--- src/rtl/lcd_bus_arbiter.sv ---
// lcd_bus_arbiter: round-robin sharing of one character-LCD controller with a stall watchdog
module lcd_bus_arbiter #(
  parameter int NREQ    = 2,
  parameter int TIMEOUT = 4095
) (
  input  logic                 clk,
  input  logic                 rst,
  input  logic [NREQ-1:0]      req,
  input  logic [10*NREQ-1:0]   req_word,
  output logic [NREQ-1:0]      ack,
  output logic                 lcd_enable,
  output logic [9:0]           lcd_bus,
  input  logic                 lcd_busy,
  output logic                 err,
  output logic [1:0]           owner
);
  localparam logic [1:0] IDLE = 2'd0, ISSUE = 2'd1, WAIT_DONE = 2'd2, ACK = 2'd3;
  logic [1:0]  state, ptr, gnt, j;
  logic        any, tmo;
  logic [15:0] wdog;
  logic [3:0]  req4;
  logic [39:0] word4;
  logic [9:0]  words [4];
  assign req4  = 4'(req);
  assign word4 = 40'(req_word);
  // the watchdog fires on the cycle its count would reach TIMEOUT
  assign tmo = (wdog + 16'd1) == 16'(TIMEOUT);
  // pick the first pending requester at or after the round-robin pointer
  always_comb begin
    gnt = ptr;
    any = 1'b0;
    j = '0;
    for (int k = NREQ - 1; k >= 0; k--) begin
      j = 2'((32'(ptr) + k) % NREQ);
      if (req4[j]) begin
        gnt = j;
        any = 1'b1;
      end
    end
  end
  // unpack the request words so they can be selected by grant index
  always_comb begin
    for (int i = 0; i < 4; i++) words[i] = word4[10*i +: 10];
  end
  // handshake FSM; completion in WAIT_DONE wins over a simultaneous timeout
  always_ff @(posedge clk or posedge rst) begin
    if (rst) begin
      state      <= IDLE;
      ptr        <= '0;
      owner      <= '0;
      ack        <= '0;
      lcd_enable <= 1'b0;
      lcd_bus    <= '0;
      err        <= 1'b0;
      wdog       <= '0;
    end else begin
      ack <= '0;
      case (state)
        IDLE: if (any && !lcd_busy) begin
          lcd_bus    <= words[gnt];
          owner      <= gnt;
          lcd_enable <= 1'b1;
          wdog       <= '0;
          state      <= ISSUE;
        end
        ISSUE: begin
          wdog <= wdog + 16'd1;
          if (tmo) begin
            err        <= 1'b1;
            lcd_enable <= 1'b0;
            ack        <= NREQ'(4'b1 << owner);
            state      <= ACK;
          end else if (lcd_busy) begin
            lcd_enable <= 1'b0;
            state      <= WAIT_DONE;
          end
        end
        WAIT_DONE: begin
          wdog <= wdog + 16'd1;
          if (!lcd_busy || tmo) begin
            err   <= err | lcd_busy;
            ack   <= NREQ'(4'b1 << owner);
            state <= ACK;
          end
        end
        default: begin
          ptr   <= 2'((32'(owner) + 1) % NREQ);
          state <= IDLE;
        end
      endcase
    end
  end
endmodule

--- config.mk ---
export PLATFORM = ihp-sg13g2
export DESIGN_NAME = lcd_bus_arbiter
export DESIGN_NICKNAME = d
export VERILOG_FILES = /design/src/rtl/lcd_bus_arbiter.sv
export SDC_FILE = /design/constraint.sdc
export NUM_CORES = 1
export LEC_CHECK = 0
export BUFFER_PORTS_ARGS = -buffer_cell sg13g2_buf_2
export CAP_MARGIN = 20
export CORE_AREA = 18 18 99 102
export CTS_CLUSTER_SIZE = 5
export DETAILED_ROUTE_END_ITERATION = 10
export DIE_AREA = 0 0 117 120
export MAX_ROUTING_LAYER = Metal4
export PLACE_DENSITY = 0.82
export SETUP_SLACK_MARGIN = 0.15
export SLEW_MARGIN = 25
export SYNTH_ARGS = -nofsm -noshare
export SYNTH_HDL_FRONTEND = slang
export SYNTH_SLANG_ARGS = --single-unit
--- constraint.sdc ---
create_clock -name clk -period 1.4 [get_ports clk]
set_input_delay 0.21 -clock clk [delete_from_list [all_inputs] [get_ports clk]]
set_output_delay 0.21 -clock clk [all_outputs]
set_load 0.1 [all_outputs]
Word-level counts from Yosys, hierarchy flattened. Cells that the tools add are included.

Input bits: 25. Register bits: 35. Output and inout port bits: 16.

Shift-type cells: 1. Bitwise operators: 2. Reductions and logical operators: 14. Equality and inequality tests: 7. Multiplexer cells: 28. Order comparisons: 3. $add $sub $neg: 3.

Operators by type and width (number): $pmux 16 s2 (1); $bmux 10 s2 (1); $mux 10 (2); $add 16x1->16 const B (1); $eq 16x12->1 const B (1); $mux 16 (1); $mux 2 (7); $mux 1 (12); $reduce_and 3->1 (3); $lt 1x3->1 const B (2); $ne 2x2->1 const B (3); $pmux 2 s3 (1); $reduce_bool 2->1 (3); $pmux 1 s2 (2); $pmux 2 s2 (1); $reduce_and 2->1 (2); $ge 3x3->1 const B (1); $ne 3x3->1 const B (1); $not 2->3 (1); $reduce_or 3->1 (1); $add 1x1->1 const B (2); $eq 2x1->1 const B (1); $eq 2x2->1 const B (1); $logic_not 2->1 (1); other kinds (6) (6).

Longest topological paths before layout. Gate-level depths: netlist of run 1.

Depth after elaboration: 9. Mapped depth: 7.

Worst setup path before layout of run 1. OpenSTA, ideal clock, no wires.

Path kind: register to register. Start point: register wdog[1]. End point: register lcd_enable. Library setup time: 0.120 ns. Stages on the path, launching flop included: 6. Data arrival time: 0.993 ns. Slack: 0.287 ns. Required time: 1.280 ns. Buffers on the path: 1. Path through: dfrbpq_1 > buf_8 > nand4_1 > o21ai_1 > nand4_1 > a21o_1.

Longest elaborated chain between the ends: 4. Elaborated cells on any way between the ends: 6. Classes of those cells: add/sub (1); eq/ne (2); mux (2); reduce/logical (1).

RTL lines: start: declaration (RTL line 20) `logic [15:0] wdog;`; start signal: assignment (RTL line 67) `wdog <= wdog + 16'd1;`; start signal: assignment (RTL line 79) `wdog <= wdog + 16'd1;`; $add 16x1->16 * (RTL line 27) `assign tmo = (wdog + 16'd1) == 16'(TIMEOUT);`; $eq 16x12->1 * (RTL line 27); $ne 3x3->1 (no source line) / $mux 1 (equally long branches); $reduce_and 3->1 (no source line) / $pmux 1 s2 (equally long branches); end signal: assignment (RTL line 52) `lcd_enable <= 1'b0;`; end signal: assignment (RTL line 62) `lcd_enable <= 1'b1;`; end signal: assignment (RTL line 70) `lcd_enable <= 1'b0;`; end: declaration (RTL line 11) `output logic lcd_enable,`.

Every way passes the cells marked *; elsewhere a longest branch is shown, timed or not. A chain may end at the register's enable or synchronous reset.

Final worst setup path of run 1.
Start point: register wdog[2]. End point: register wdog[13].

Longest elaborated chain between the ends: 2.

RTL lines: $add 16x1->16 (RTL line 67, 79); $pmux 16 s2 (RTL line 58) `case (state)`.

No other way between the ends.

==> impl_results.md, run 1 <==
* Die W at 117 um
* Setup CP Type: flip-flop to flip-flop
* Worst Max-Slew Pin Slew at 0.329 ns
* Wire length per cell at 23.9 um
* Total GRT Usage at 9.91%
* Post-route setup TNS at 0 ns
* Fin crit share at 84.6%
* Maximum clock path buffer count at 2
* Antenna viol nets, final at 0
* Max-fanout violation count at 0
* DP Area at 3970 um^2
* Crit-path cells: nand3_1 > buf_2 > or4_1 > a221oi_1 > o21ai_1
* WP data arrival at 1.29 ns
* CTS tree: done
* Most common cell after layout, fill and taps aside: buf_2
* CTS root buffer: buf_4
* CORE AREA at 6400 um^2
* Synth Net Count at approximately 240
* Inserted Diodes at 0
* Vias at 1792
* Synth-to-Final Area Change at 18.5%
* Fin. max-slew vios at 0
* Yosys reg bits at 34
* Starting density of the core at 55.3%
* Crit start category: flip-flop
* Nets at 304
* FMAX at about 840 MHz
* Compound-Gate Fraction of Synth Area at 14.2%
* FF/Latch Area at ~1700 um^2
* Number of port buffers at 39
* First-pass GRT wire length at about 11 mm
* Yosys warns at 1
* Synthesized area at ~3500 um^2
* Maximum vdd ir drop at 11.7 mV
* Vias in the first global route at 1809
* Row count at 21
* DIE AREA at 14000 um^2
* Die height at 120 um
* Initial antenna violation count at 0
* Class of the worst hold path: primary input to flip-flop
* Gp weighted congestion at 0.691
* Main combinational cell family by area after synthesis: simple AND/OR/NAND/NOR gates
* Util after Layout at 65.5%
* Mux contribution to synthesized area at 11.3%
* Slowest CP cell: dfrbpq_1
* CTS Buf Count at 9
* Syn Inst Count at 211
* Status: finished clean
* Most used DFF post-synth: dfrbpq_1
* XOR/XNOR share of the synthesized area at 1.23%
* Clock transition at path regs at 0.04 ns
* Worst-path fanout max at 7
* Worst Path Required at approximately 1.5 ns
* DR DRC count at 0
* Skew final at 0.00697 ns
* Share of layout cells above drive strength 1 at between 10% and 20%
* Sequential fraction of the synthesis area at between 40% and 50%
* N_taps at 0
* Post-Syn Area per Cell at about 17 um^2
* Critical hold path startpoint: lcd_busy
* H-tree depth at 3
* CP Capture Type: flip-flop
* Worst r2r src: wdog[2]
* Sink Count at 34
* Leak at 163 nW
* TritonRoute pass-1 iters at 4
* DR iter-0 viols at 150
* Io pins at between 40 and 50
* Total gr overflow at 0
* Clock Latency Late Sink at 0.23 ns
* Slew margin rel. at 86.9%
* Fin. Hold Viols at 0
* Final WL at 6.76 mm
* Fill cells at 314
* Commonest non-fill, non-tap cells in the layout: buf_2, dfrbpq_1, buf_1, o21ai_1, mux2_1
* Largest net degree at the start of global routing at 9
* Final setup viols at 0
* Critical Path Source: wdog[2]
* DP HPWL at roughly 5 mm
* Post-DR vias/cell at roughly 6.3
* RSZ-0062 raised after global routing: true
* Min cycle time layout at roughly 1.2 ns
* Area of the multi-input gates at ~1700 um^2
* Power density over the cells at approximately 930 nW/um^2
* Simple-gate share of the synthesized area at 20.9%
* Max incr delay on CP at 0.24 ns
* Final hold slack at 0.183 ns
* Max Cap Viol at 0
* Post-route cell area at roughly 4200 um^2
* Unique masters post-synth at 27
where the power goes:
part | switching, mW | total (mW) | internal, mW
Clock | 0.243 | 0.491 | 0.248
Combinational | 1.10 | 1.63 | 0.532
Sequential | 0.125 | 1.78 | 1.66
Total | 1.47 | 3.90 | 2.43
critical path, delay by kind of cell, from the launching register on:
| family | cells | cell delay [ns] |
|---|---|---|
| simple gates | 2 | 0.42 |
| flops | 1 | 0.24 |
| compound gates | 2 | 0.23 |
| buf+inv | 1 | 0.16 |
layout make-up:
class	count	share of cell area (%)
Timing Repair Buffer	70	14.4
Clock inverter	6	0.779
Sequential cell	34	39.7
Clock buffer	9	3.12
Multi-Input combinational cell	151	40.2
Tie cell	1	0.173
Inverter	12	1.56
through the flow:
stage          power, mW  setup slack, ns  instances
3_3_place_gp        3.40            0.228        261
6_report            3.90            0.215        283
3_5_place_dp        3.43            0.207        261
5_1_grt             4.11            0.131        283
2_1_floorplan       3.06            0.287        211
4_1_cts             3.92            0.192        276
synth_stat cells, types with 5 or more instances:
| cell | instances | share of area [%] |
|---|---|---|
| nor3_1 | 5 | 1.3 |
| nor2_1 | 13 | 2.7 |
| nand2_1 | 12 | 2.5 |
| a21oi_1 | 8 | 2.1 |
| a221oi_1 | 10 | 4.1 |
| nand4_1 | 7 | 2.2 |
| inv_1 | 12 | 1.8 |
| o21ai_1 | 23 | 5.9 |
| nand3b_1 | 5 | 1.8 |
| nor4_1 | 5 | 1.5 |
| a21o_1 | 6 | 2.2 |
| dfrbpq_1 | 34 | 47 |
| buf_1 | 10 | 2.1 |
| mux2_1 | 22 | 11 |
| nand3_1 | 12 | 3.1 |
| nor2b_1 | 6 | 1.5 |
logic make-up (layout without fill, tap and decap cells):
| family | count (synthesis) | in the layout |
|---|---|---|
| compound gates | 47 | 47 |
| xor+xnor | 3 | 3 |
| buf+inv | 25 | 97 |
| flops | 34 | 34 |
| mux | 22 | 22 |
| other cells | 1 | 1 |
| simple gates | 79 | 79 |
routing by layer:
layer	vias up	global-route usage [%]	wire, um	part of all wire, %
Metal1	930	-	-	-
Metal2	802	17.8	3350	49
Metal3	60	11.3	3130	46
Metal4	0	0	281	4.2
Metal5	-	-	0	0
worst paths after layout:
| kind | cells past startpoint | slack, ns | endpoint |
|---|---|---|---|
| max | 5 | 0.21 | wdog[13] |
| min | 2 | 0.18 | state[0] |
| max reg2reg | 5 | 0.21 | wdog[13] |
| min reg2reg | 2 | 0.29 | err |
| max in group asynchronous | 3 | 0.80 | wdog[14] |
| min in group asynchronous | 2 | 0.27 | lcd_bus[4] |
sequential cells by signal, summed over array words and instances, names as in the netlist:
| name | cells |
|---|---|
| lcd_enable | 1 |
| ack | 2 |
| owner | 1 |
| lcd_bus | 10 |
| ptr | 1 |
| err | 1 |
| wdog | 16 |
| state | 2 |
timing repair:
| action | CTS | global route |
|---|---|---|
| setup buffers | 0 | 7 |
| hold buffers | 0 | 0 |
| gates resized for setup | 0 | 2 |
| setup endpoints to repair | 0 | 12 |
No activity file was read; power rests on OpenSTA's default activity.
==> run 2: changes to the inputs <==
==> constraint.sdc (replaced) <==
create_clock -name clk -period 1.2 [get_ports clk]
set_input_delay 0.18 -clock clk [delete_from_list [all_inputs] [get_ports clk]]
set_output_delay 0.18 -clock clk [all_outputs]
set_load 0.1 [all_outputs]
==> run 2 against run 1 <==
Compared with the run above: sequential share of layout area is 1.4 points lower; clock power is 15% higher; combinational power is 23% higher; clock skew is 0.0032 ns lower; register-to-register slack worse by 0.13 ns.
==> impl_results.md, run 2 (synthesis results as in run 1) <==
* Status: finished clean
* Final WL at 7.03 mm (+4.0%)
* Die W at 117 um (unchanged)
* Vias at 1840 (+2.7%)
* TritonRoute pass-1 iters at 4 (unchanged)
* Commonest non-fill, non-tap cells in the layout: buf_2, buf_1, o21ai_1, dfrbpq_1, mux2_1
* CP Capture Type: flip-flop
* Post-route cell area at 4400 um^2 (+4.9%)
* Fin crit share at 93.0% (+8.4 points)
* Final setup viols at 0 (unchanged)
* Share of layout cells above drive strength 1 at 26.9% (+7.1 points)
* DIE AREA at 14000 um^2 (unchanged)
* Worst Max-Slew Pin Slew at 0.233 ns (-0.0956 ns)
* Min cycle time layout at 1.12 ns (-0.0690 ns)
* First-pass GRT wire length at 11.3 mm (+4.1%)
* DP Worst Slack at 0.0282 ns (-0.179 ns)
* Slew margin rel. at 90.7% (+3.8 points)
* WP data arrival at 1.23 ns (-0.06 ns)
* Worst-path fanout max at 6 (-1)
* Non-Filler Instances at 301 (+6.4%)
* Maximum clock path buffer count at 2 (unchanged)
* Row count at 21 (unchanged)
* Post-route setup TNS at 0 ns (unchanged)
* Most common cell after layout, fill and taps aside: buf_2
* R2R setup slack at 0.08 ns (-0.13 ns)
* N_taps at 0 (unchanged)
* Hold Path Sink: state[0]
* Final hold slack at 0.149 ns (-0.0341 ns)
* Fin. max-slew vios at 0 (unchanged)
* Antenna viol nets, final at 0 (unchanged)
* Crit start category: flip-flop
* Nets at 322 (+5.9%)
* Overall Power at 4.66 mW (+19%)
* RSZ-0062 raised after global routing: true
* Post-DR vias/cell at 6.11 (-3.5%)
* Class of the worst hold path: primary input to flip-flop
* Largest net degree at the start of global routing at 9 (unchanged)
* Io pins at 41 (unchanged)
* Critical hold path startpoint: lcd_busy
* DP Area at 4020 um^2 (+1.1%)
* Register-to-Register Path Depth at 5 (unchanged)
* Wire length per cell at 23.3 um (-2.3%)
* Fin. Hold Viols at 0 (unchanged)
* FF/Latch Area at 1690 um^2 (+1.2%)
* Max FFs per register at 16 (unchanged)
* Setup CP Type: flip-flop to flip-flop
* Total gr overflow at 0 (unchanged)
* CTS root buffer: buf_4
* Hold path cells at 2 (unchanged)
* FMAX at 896 MHz (+6.2%)
* Leak at 154 nW (-5.1%)
* Fill cells at 294 (-6.4%)
* DP HPWL at 5.20 mm (+1.9%)
* Util after Layout at 68.7% (+3.2 points)
* Critical Path Source: wdog[12]
* Inserted Diodes at 0 (unchanged)
* Total GRT Usage at 10.3% (+0.41 points)
* Max Cap Viol at 0 (unchanged)
* CORE AREA at 6400 um^2 (unchanged)
* Max-fanout violation count at 0 (unchanged)
* CTS tree: done
* DR DRC count at 0 (unchanged)
* Clock Latency Late Sink at 0.23 ns (about the same)
* Post-CTS Hold Fix Bufs at 0 (unchanged)
* Power density over the cells at 1060 nW/um^2 (+14%)
* Skew final at 0.00372 ns (-0.00325 ns)
* Number of port buffers at 39 (unchanged)
* Worst r2r src: wdog[12]
* Sink Count at 34 (unchanged)
* Worst Path Required at 1.32 ns (-0.18 ns)
* Largest regs: wdog: 16 flops, lcd_bus: 10 flops
* DR iter-0 viols at 107 (-29%)
* Maximum vdd ir drop at 10.2 mV (-12%)
* Clock transition at path regs at 0.04 ns (about the same)
* Synth-to-Final Area Change at 24.3%
* Final setup margin at 0.0840 ns (-0.131 ns)
* Biggest register: wdog
* Area of the multi-input gates at 1710 um^2 (+1.7%)
* H-tree depth at 3 (unchanged)
* Starting density of the core at 55.3% (unchanged)
* Vias in the first global route at 1903 (+5.2%)
* Gp weighted congestion at 0.676 (-2.1%)
* Initial antenna violation count at 0 (unchanged)
* Die height at 120 um (unchanged)
* CTS Buf Count at 9 (unchanged)
* Placed Cells incl. Taps at 267 (+2.3%)
* Reg2Reg Capture Point: lcd_enable
==> run 2: changes by cell type in the layout (fill, tap and decap cells not counted) <==
cell | before | now
buf_8 | 1 | 0
buf_1 | 25 | 32
dfrbpq_2 | 0 | 11
dfrbpq_1 | 34 | 23
buf_4 | 9 | 13
nor4_1 | 5 | 3
nor3_2 | 0 | 1
nor3_1 | 5 | 4
nor4_2 | 0 | 2
buf_2 | 44 | 52
==> run 2: layout make-up <==
type / count / share of cell area (%)
multi-input combinational: 151 / 39.0
sequential: 34 / 38.3
timing repair buffer: 88 / 17.3
clock buffer: 9 / 2.97
inverter: 12 / 1.49
clock inverter: 6 / 0.743
tie: 1 / 0.165
==> run 2: critical path: stages, from the launching register on <==
cell	delay (ns)
dfrbpq_2	0.20
or4_1	0.21
nor4_1	0.19
nand4_1	0.15
buf_2	0.14
a21o_1	0.11
==> run 2: worst max-delay path by stage <==
stage | end
after detailed placement | wdog[10]
after global placement | wdog[10]
final | lcd_enable
after global routing | ack[1]
after floorplan | lcd_enable
after CTS | lcd_enable
==> run 2: power breakdown <==
part           switching, mW  internal, mW
Clock                  0.275         0.289
Sequential             0.144          1.95
Combinational           1.32         0.684
Total                   1.74          2.92
==> run 2: timing repair <==
action	CTS	global route
pin swaps	5	9
gates resized for setup	17	9
setup endpoints to repair	28	29
setup buffers	7	12
gates cloned	0	0
==> run 2: per-layer routing <==
| layer | vias to the layer above | GRT usage, % | routed length, um |
|---|---|---|---|
| Metal1 | 966 | - | - |
| Metal2 | 828 | 19.3 | 3640 |
| Metal5 | - | - | 0 |
| Metal3 | 46 | 11.3 | 3150 |
| Metal4 | 0 | 0.0349 | 238 |
==> run 3: changes to the inputs <==
--- a/config.mk
+++ b/config.mk
@@ -5,12 +5,13 @@
 export SDC_FILE = /design/constraint.sdc
 export NUM_CORES = 1
 export LEC_CHECK = 0
+export ABC_AREA = 1
 export BUFFER_PORTS_ARGS = -buffer_cell sg13g2_buf_2
 export CAP_MARGIN = 20
-export CORE_AREA = 18 18 99 102
+export CORE_AREA = 18 18 96 99
 export CTS_CLUSTER_SIZE = 5
 export DETAILED_ROUTE_END_ITERATION = 10
-export DIE_AREA = 0 0 117 120
+export DIE_AREA = 0 0 114 117
 export MAX_ROUTING_LAYER = Metal4
 export PLACE_DENSITY = 0.82
 export SETUP_SLACK_MARGIN = 0.15
==> run 3 against run 2 <==
Compared with the run above: the flow now finishes with violations (setup timing); area after synthesis fell by 9.0%; non-clock buffer count up 38; sequential cell count unchanged; global-route usage grew 0.51 points; wire length grew 6.8%; cell count grew 19%; power increased by 13%; critical path depth increased by 10; sequential power up 12%; clock-buffer cell count is the same.
==> impl_results.md, run 3 <==
* Metal4 WL at 403 um (+69%)
* Die W at 114 um (-2.6%)
* Share of layout cells above drive strength 1 at 24.4% (-2.5 points)
* Logic pwr share at 44.6% (+1.6 points)
* DR top layer: Metal4
* TritonRoute pass-1 iters at 4 (unchanged)
* Area contributors post-synth: dfrbpq_1, nand2_1, inv_1
* Worst Path Required at 1.29 ns (-0.03 ns)
* Status: finished, violations left
* Antenna viol nets, final at 0 (unchanged)
* FF/Latch Area at 1670 um^2 (-0.97%)
* Total gr overflow at 0 (unchanged)
* Initial antenna violation count at 0 (unchanged)
* Worst-path fanout max at 4 (-2)
* Power density over the cells at 1180 nW/um^2 (+11%)
* Fill cells at 297 (+1.0%)
* Io pins at 41 (unchanged)
* Synth top area share at 51.8% (+4.7 points)
* Int Pwr at 3.22 mW (+10%)
* Post-DR vias/cell at 5.45 (-11%)
* Post-route setup TNS at -5.13 ns (-5.13 ns)
* N_taps at 0 (unchanged)
* Net Sw Frac at 38.8% (+1.5 points)
* Placed Cells incl. Taps at 312 (+17%)
* Die height at 117 um (-2.5%)
* Non-Filler Instances at 357 (+19%)
* Final hold slack at 0.129 ns (-0.0192 ns)
* Commonest non-fill, non-tap cells in the layout: buf_1, buf_2, inv_1, nand2_1, dfrbpq_1
* P_sw at 2.04 mW (+17%)
* Overall Power at 5.26 mW (+13%)
* Final setup margin at -0.444 ns (-0.528 ns)
* H-tree depth at 3 (unchanged)
* Skew final at 0.00362 ns (-0.000100 ns)
* Number of port buffers at 39 (unchanged)
* CTS tree: done
* Slew margin rel. at 91.0% (+0.31 points)
* Sink Count at 34 (unchanged)
* Leak at 134 nW (-13%)
* Vias in the first global route at 1920 (+0.89%)
* Max-fanout violation count at 0 (unchanged)
* Metal2 Routed Length at 4.20 mm (+15%)
* Synth-to-Final Area Change at 39.0%
* Starting density of the core at 52.1% (-3.1 points)
* Metal3 WL post-DR at 2.90 mm (-7.9%)
* Most instantiated cells after synthesis: inv_1, nand2_1, dfrbpq_1
* CTS Buf Count at 9 (unchanged)
* Clock transition at path regs at 0.04 ns (about the same)
* Synthesized area at 3220 um^2 (-9.0%)
* Synth Net Count at 247 (+4.7%)
* Final setup viols at 15 (+15)
* FMAX at 608 MHz (-32%)
* DP HPWL at 5.42 mm (+4.3%)
* Inserted Diodes at 0 (unchanged)
* Gp weighted congestion at 0.705 (+4.2%)
* Row count at 21 (unchanged)
* Fin crit share at 137% (+44 points)
* Vias at 1946 (+5.8%)
* Class of the worst hold path: primary input to flip-flop
* Nets at 378 (+17%)
* Largest net degree at the start of global routing at 9 (unchanged)
* CORE AREA at 6170 um^2 (-3.6%)
* RSZ-0062 raised after global routing: true
* Min cycle time layout at 1.64 ns (+0.528 ns)
* CTS root buffer: buf_4
* Unique masters post-synth at 22 (-19%)
* Cell taking the most area after synthesis: dfrbpq_1
* Maximum clock path buffer count at 2 (unchanged)
* Crit start category: flip-flop
* Fin. Hold Viols at 0 (unchanged)
* Syn Inst Count at 222 (+5.2%)
* Area of the multi-input gates at 1320 um^2 (-23%)
* Top-count cell post-synth: inv_1
* Most used DFF post-synth: dfrbpq_1
* Final WL at 7.51 mm (+6.8%)
* CP Capture Type: flip-flop
* DR DRC count at 0 (unchanged)
* Total GRT Usage at 10.8% (+0.51 points)
* Max Cap Viol at 0 (unchanged)
* Post-Syn Area per Cell at 14.5 um^2 (-14%)
* Biggest register: wdog
* Yosys warns at 1 (unchanged)
* Setup CP Type: flip-flop to flip-flop
* Sequential fraction of the synthesis area at 51.8% (+4.7 points)
* First-pass GRT wire length at 11.5 mm (+1.6%)
* DR iter-0 viols at 101 (-5.6%)
* Yosys reg bits at 34 (unchanged)
* Clock network power share at 10.7% (-1.4 points)
* DIE AREA at 13300 um^2 (-5.0%)
* Maximum vdd ir drop at 14.1 mV (+38%)
* Post-CTS Hold Fix Bufs at 0 (unchanged)
* Most common cell after layout, fill and taps aside: buf_1
* Worst Max-Slew Pin Slew at 0.225 ns (-0.00788 ns)
* Fin. max-slew vios at 0 (unchanged)
* Reg power frac at 44.8% (about the same)
* Wire length per cell at 21.0 um (-9.9%)
* DP Worst Slack at -0.308 ns (-0.336 ns)
* WP data arrival at 1.73 ns (+0.50 ns)
* Largest regs: wdog: 16 flops, lcd_bus: 10 flops
* Clock Latency Late Sink at 0.22 ns (about the same)
* Max FFs per register at 16 (unchanged)
* Violated checks: setup timing
==> run 3: cell types whose count changed after synthesis, sizes merged, moves of 4 or more <==
| cell | previous run | this run |
|---|---|---|
| buf | 13 | 6 |
| or4 | 4 | 0 |
| a22oi | 0 | 11 |
| or2 | 4 | 0 |
| nor3 | 5 | 11 |
| o21ai | 23 | 15 |
| a21oi | 8 | 18 |
| inv | 12 | 42 |
| mux2 | 22 | 0 |
| a221oi | 10 | 4 |
| nor2b | 6 | 0 |
| nand2 | 12 | 45 |
| a21o | 6 | 0 |
==> run 3: final timing paths <==
kind / startpoint / endpoint / slack, ns / depth (start not counted)
worst max-delay path: wdog[1] / state[1] / -0.44 / 15
worst min-delay path: req_word[15] / lcd_bus[5] / 0.13 / 3
worst max register to register: wdog[1] / state[1] / -0.44 / 15
worst min register to register: err / err / 0.28 / 2
max in group asynchronous: rst / lcd_enable / 0.59 / 3
min in group asynchronous: rst / lcd_bus[6] / 0.32 / 2
==> run 3: routing by layer <==
layer | vias up | GRT usage, %
Metal5 | - | -
Metal4 | 0 | 0.208
Metal2 | 853 | 20.7
Metal3 | 67 | 11.4
Metal1 | 1026 | -
==> run 3: per-stage QoR <==
stage	area (um^2)	util, %
floorplan	3230	-
global placement	4040	65.4
detailed placement	4040	65.4
CTS	4290	69.5
global route	4470	72.5
finish	4470	72.5
==> run 3: worst max-delay path, stage by stage (launching register included) <==
cell and delay, ns:
dfrbpq_2 0.20, nand2_2 0.07, nor2_2 0.07, nand3_1 0.13, nor3_2 0.10, nand3_1 0.16, buf_1 0.11, buf_2 0.08
nand2_1 0.04, nand2_2 0.06, nand2b_1 0.11, a21oi_2 0.09, nand2_2 0.09, a21oi_2 0.09, inv_2 0.03, o21ai_1 0.08
==> run 3: cell type report <==
class | count | share of cell area (%)
Sequential cell | 34 | 37.3
Clock buffer | 9 | 2.92
Tie cell | 1 | 0.162
Multi-Input combinational cell | 139 | 29.5
Timing Repair Buffer | 126 | 24.2
Clock inverter | 6 | 0.730
Inverter | 42 | 5.23
==> run 3: cell families after synthesis <==
logic type      Yosys count  synth area share [%]
other cells               1                 0.226
compound gates           48                  15.2
simple gates             89                  23.5
flops                    34                  51.8
xor+xnor                  2                 0.902
buf+inv                  48                  8.46
==> run 3: power by group through the flow <==
stage	Combinational (mW)	Sequential (mW)	Clock, mW
after floorplan	0.752	2.99	0
after global placement	2.07	2.35	0
after detailed placement	2.12	2.36	0
after CTS	2.16	2.35	0.577
after global routing	2.52	2.40	0.627
final	2.35	2.35	0.561
==> run 3: repair_timing <==
item	4_1_cts	5_1_grt
pin swaps	3	7
setup endpoints to repair	23	32
resized for setup	7	12
setup buffers	9	21
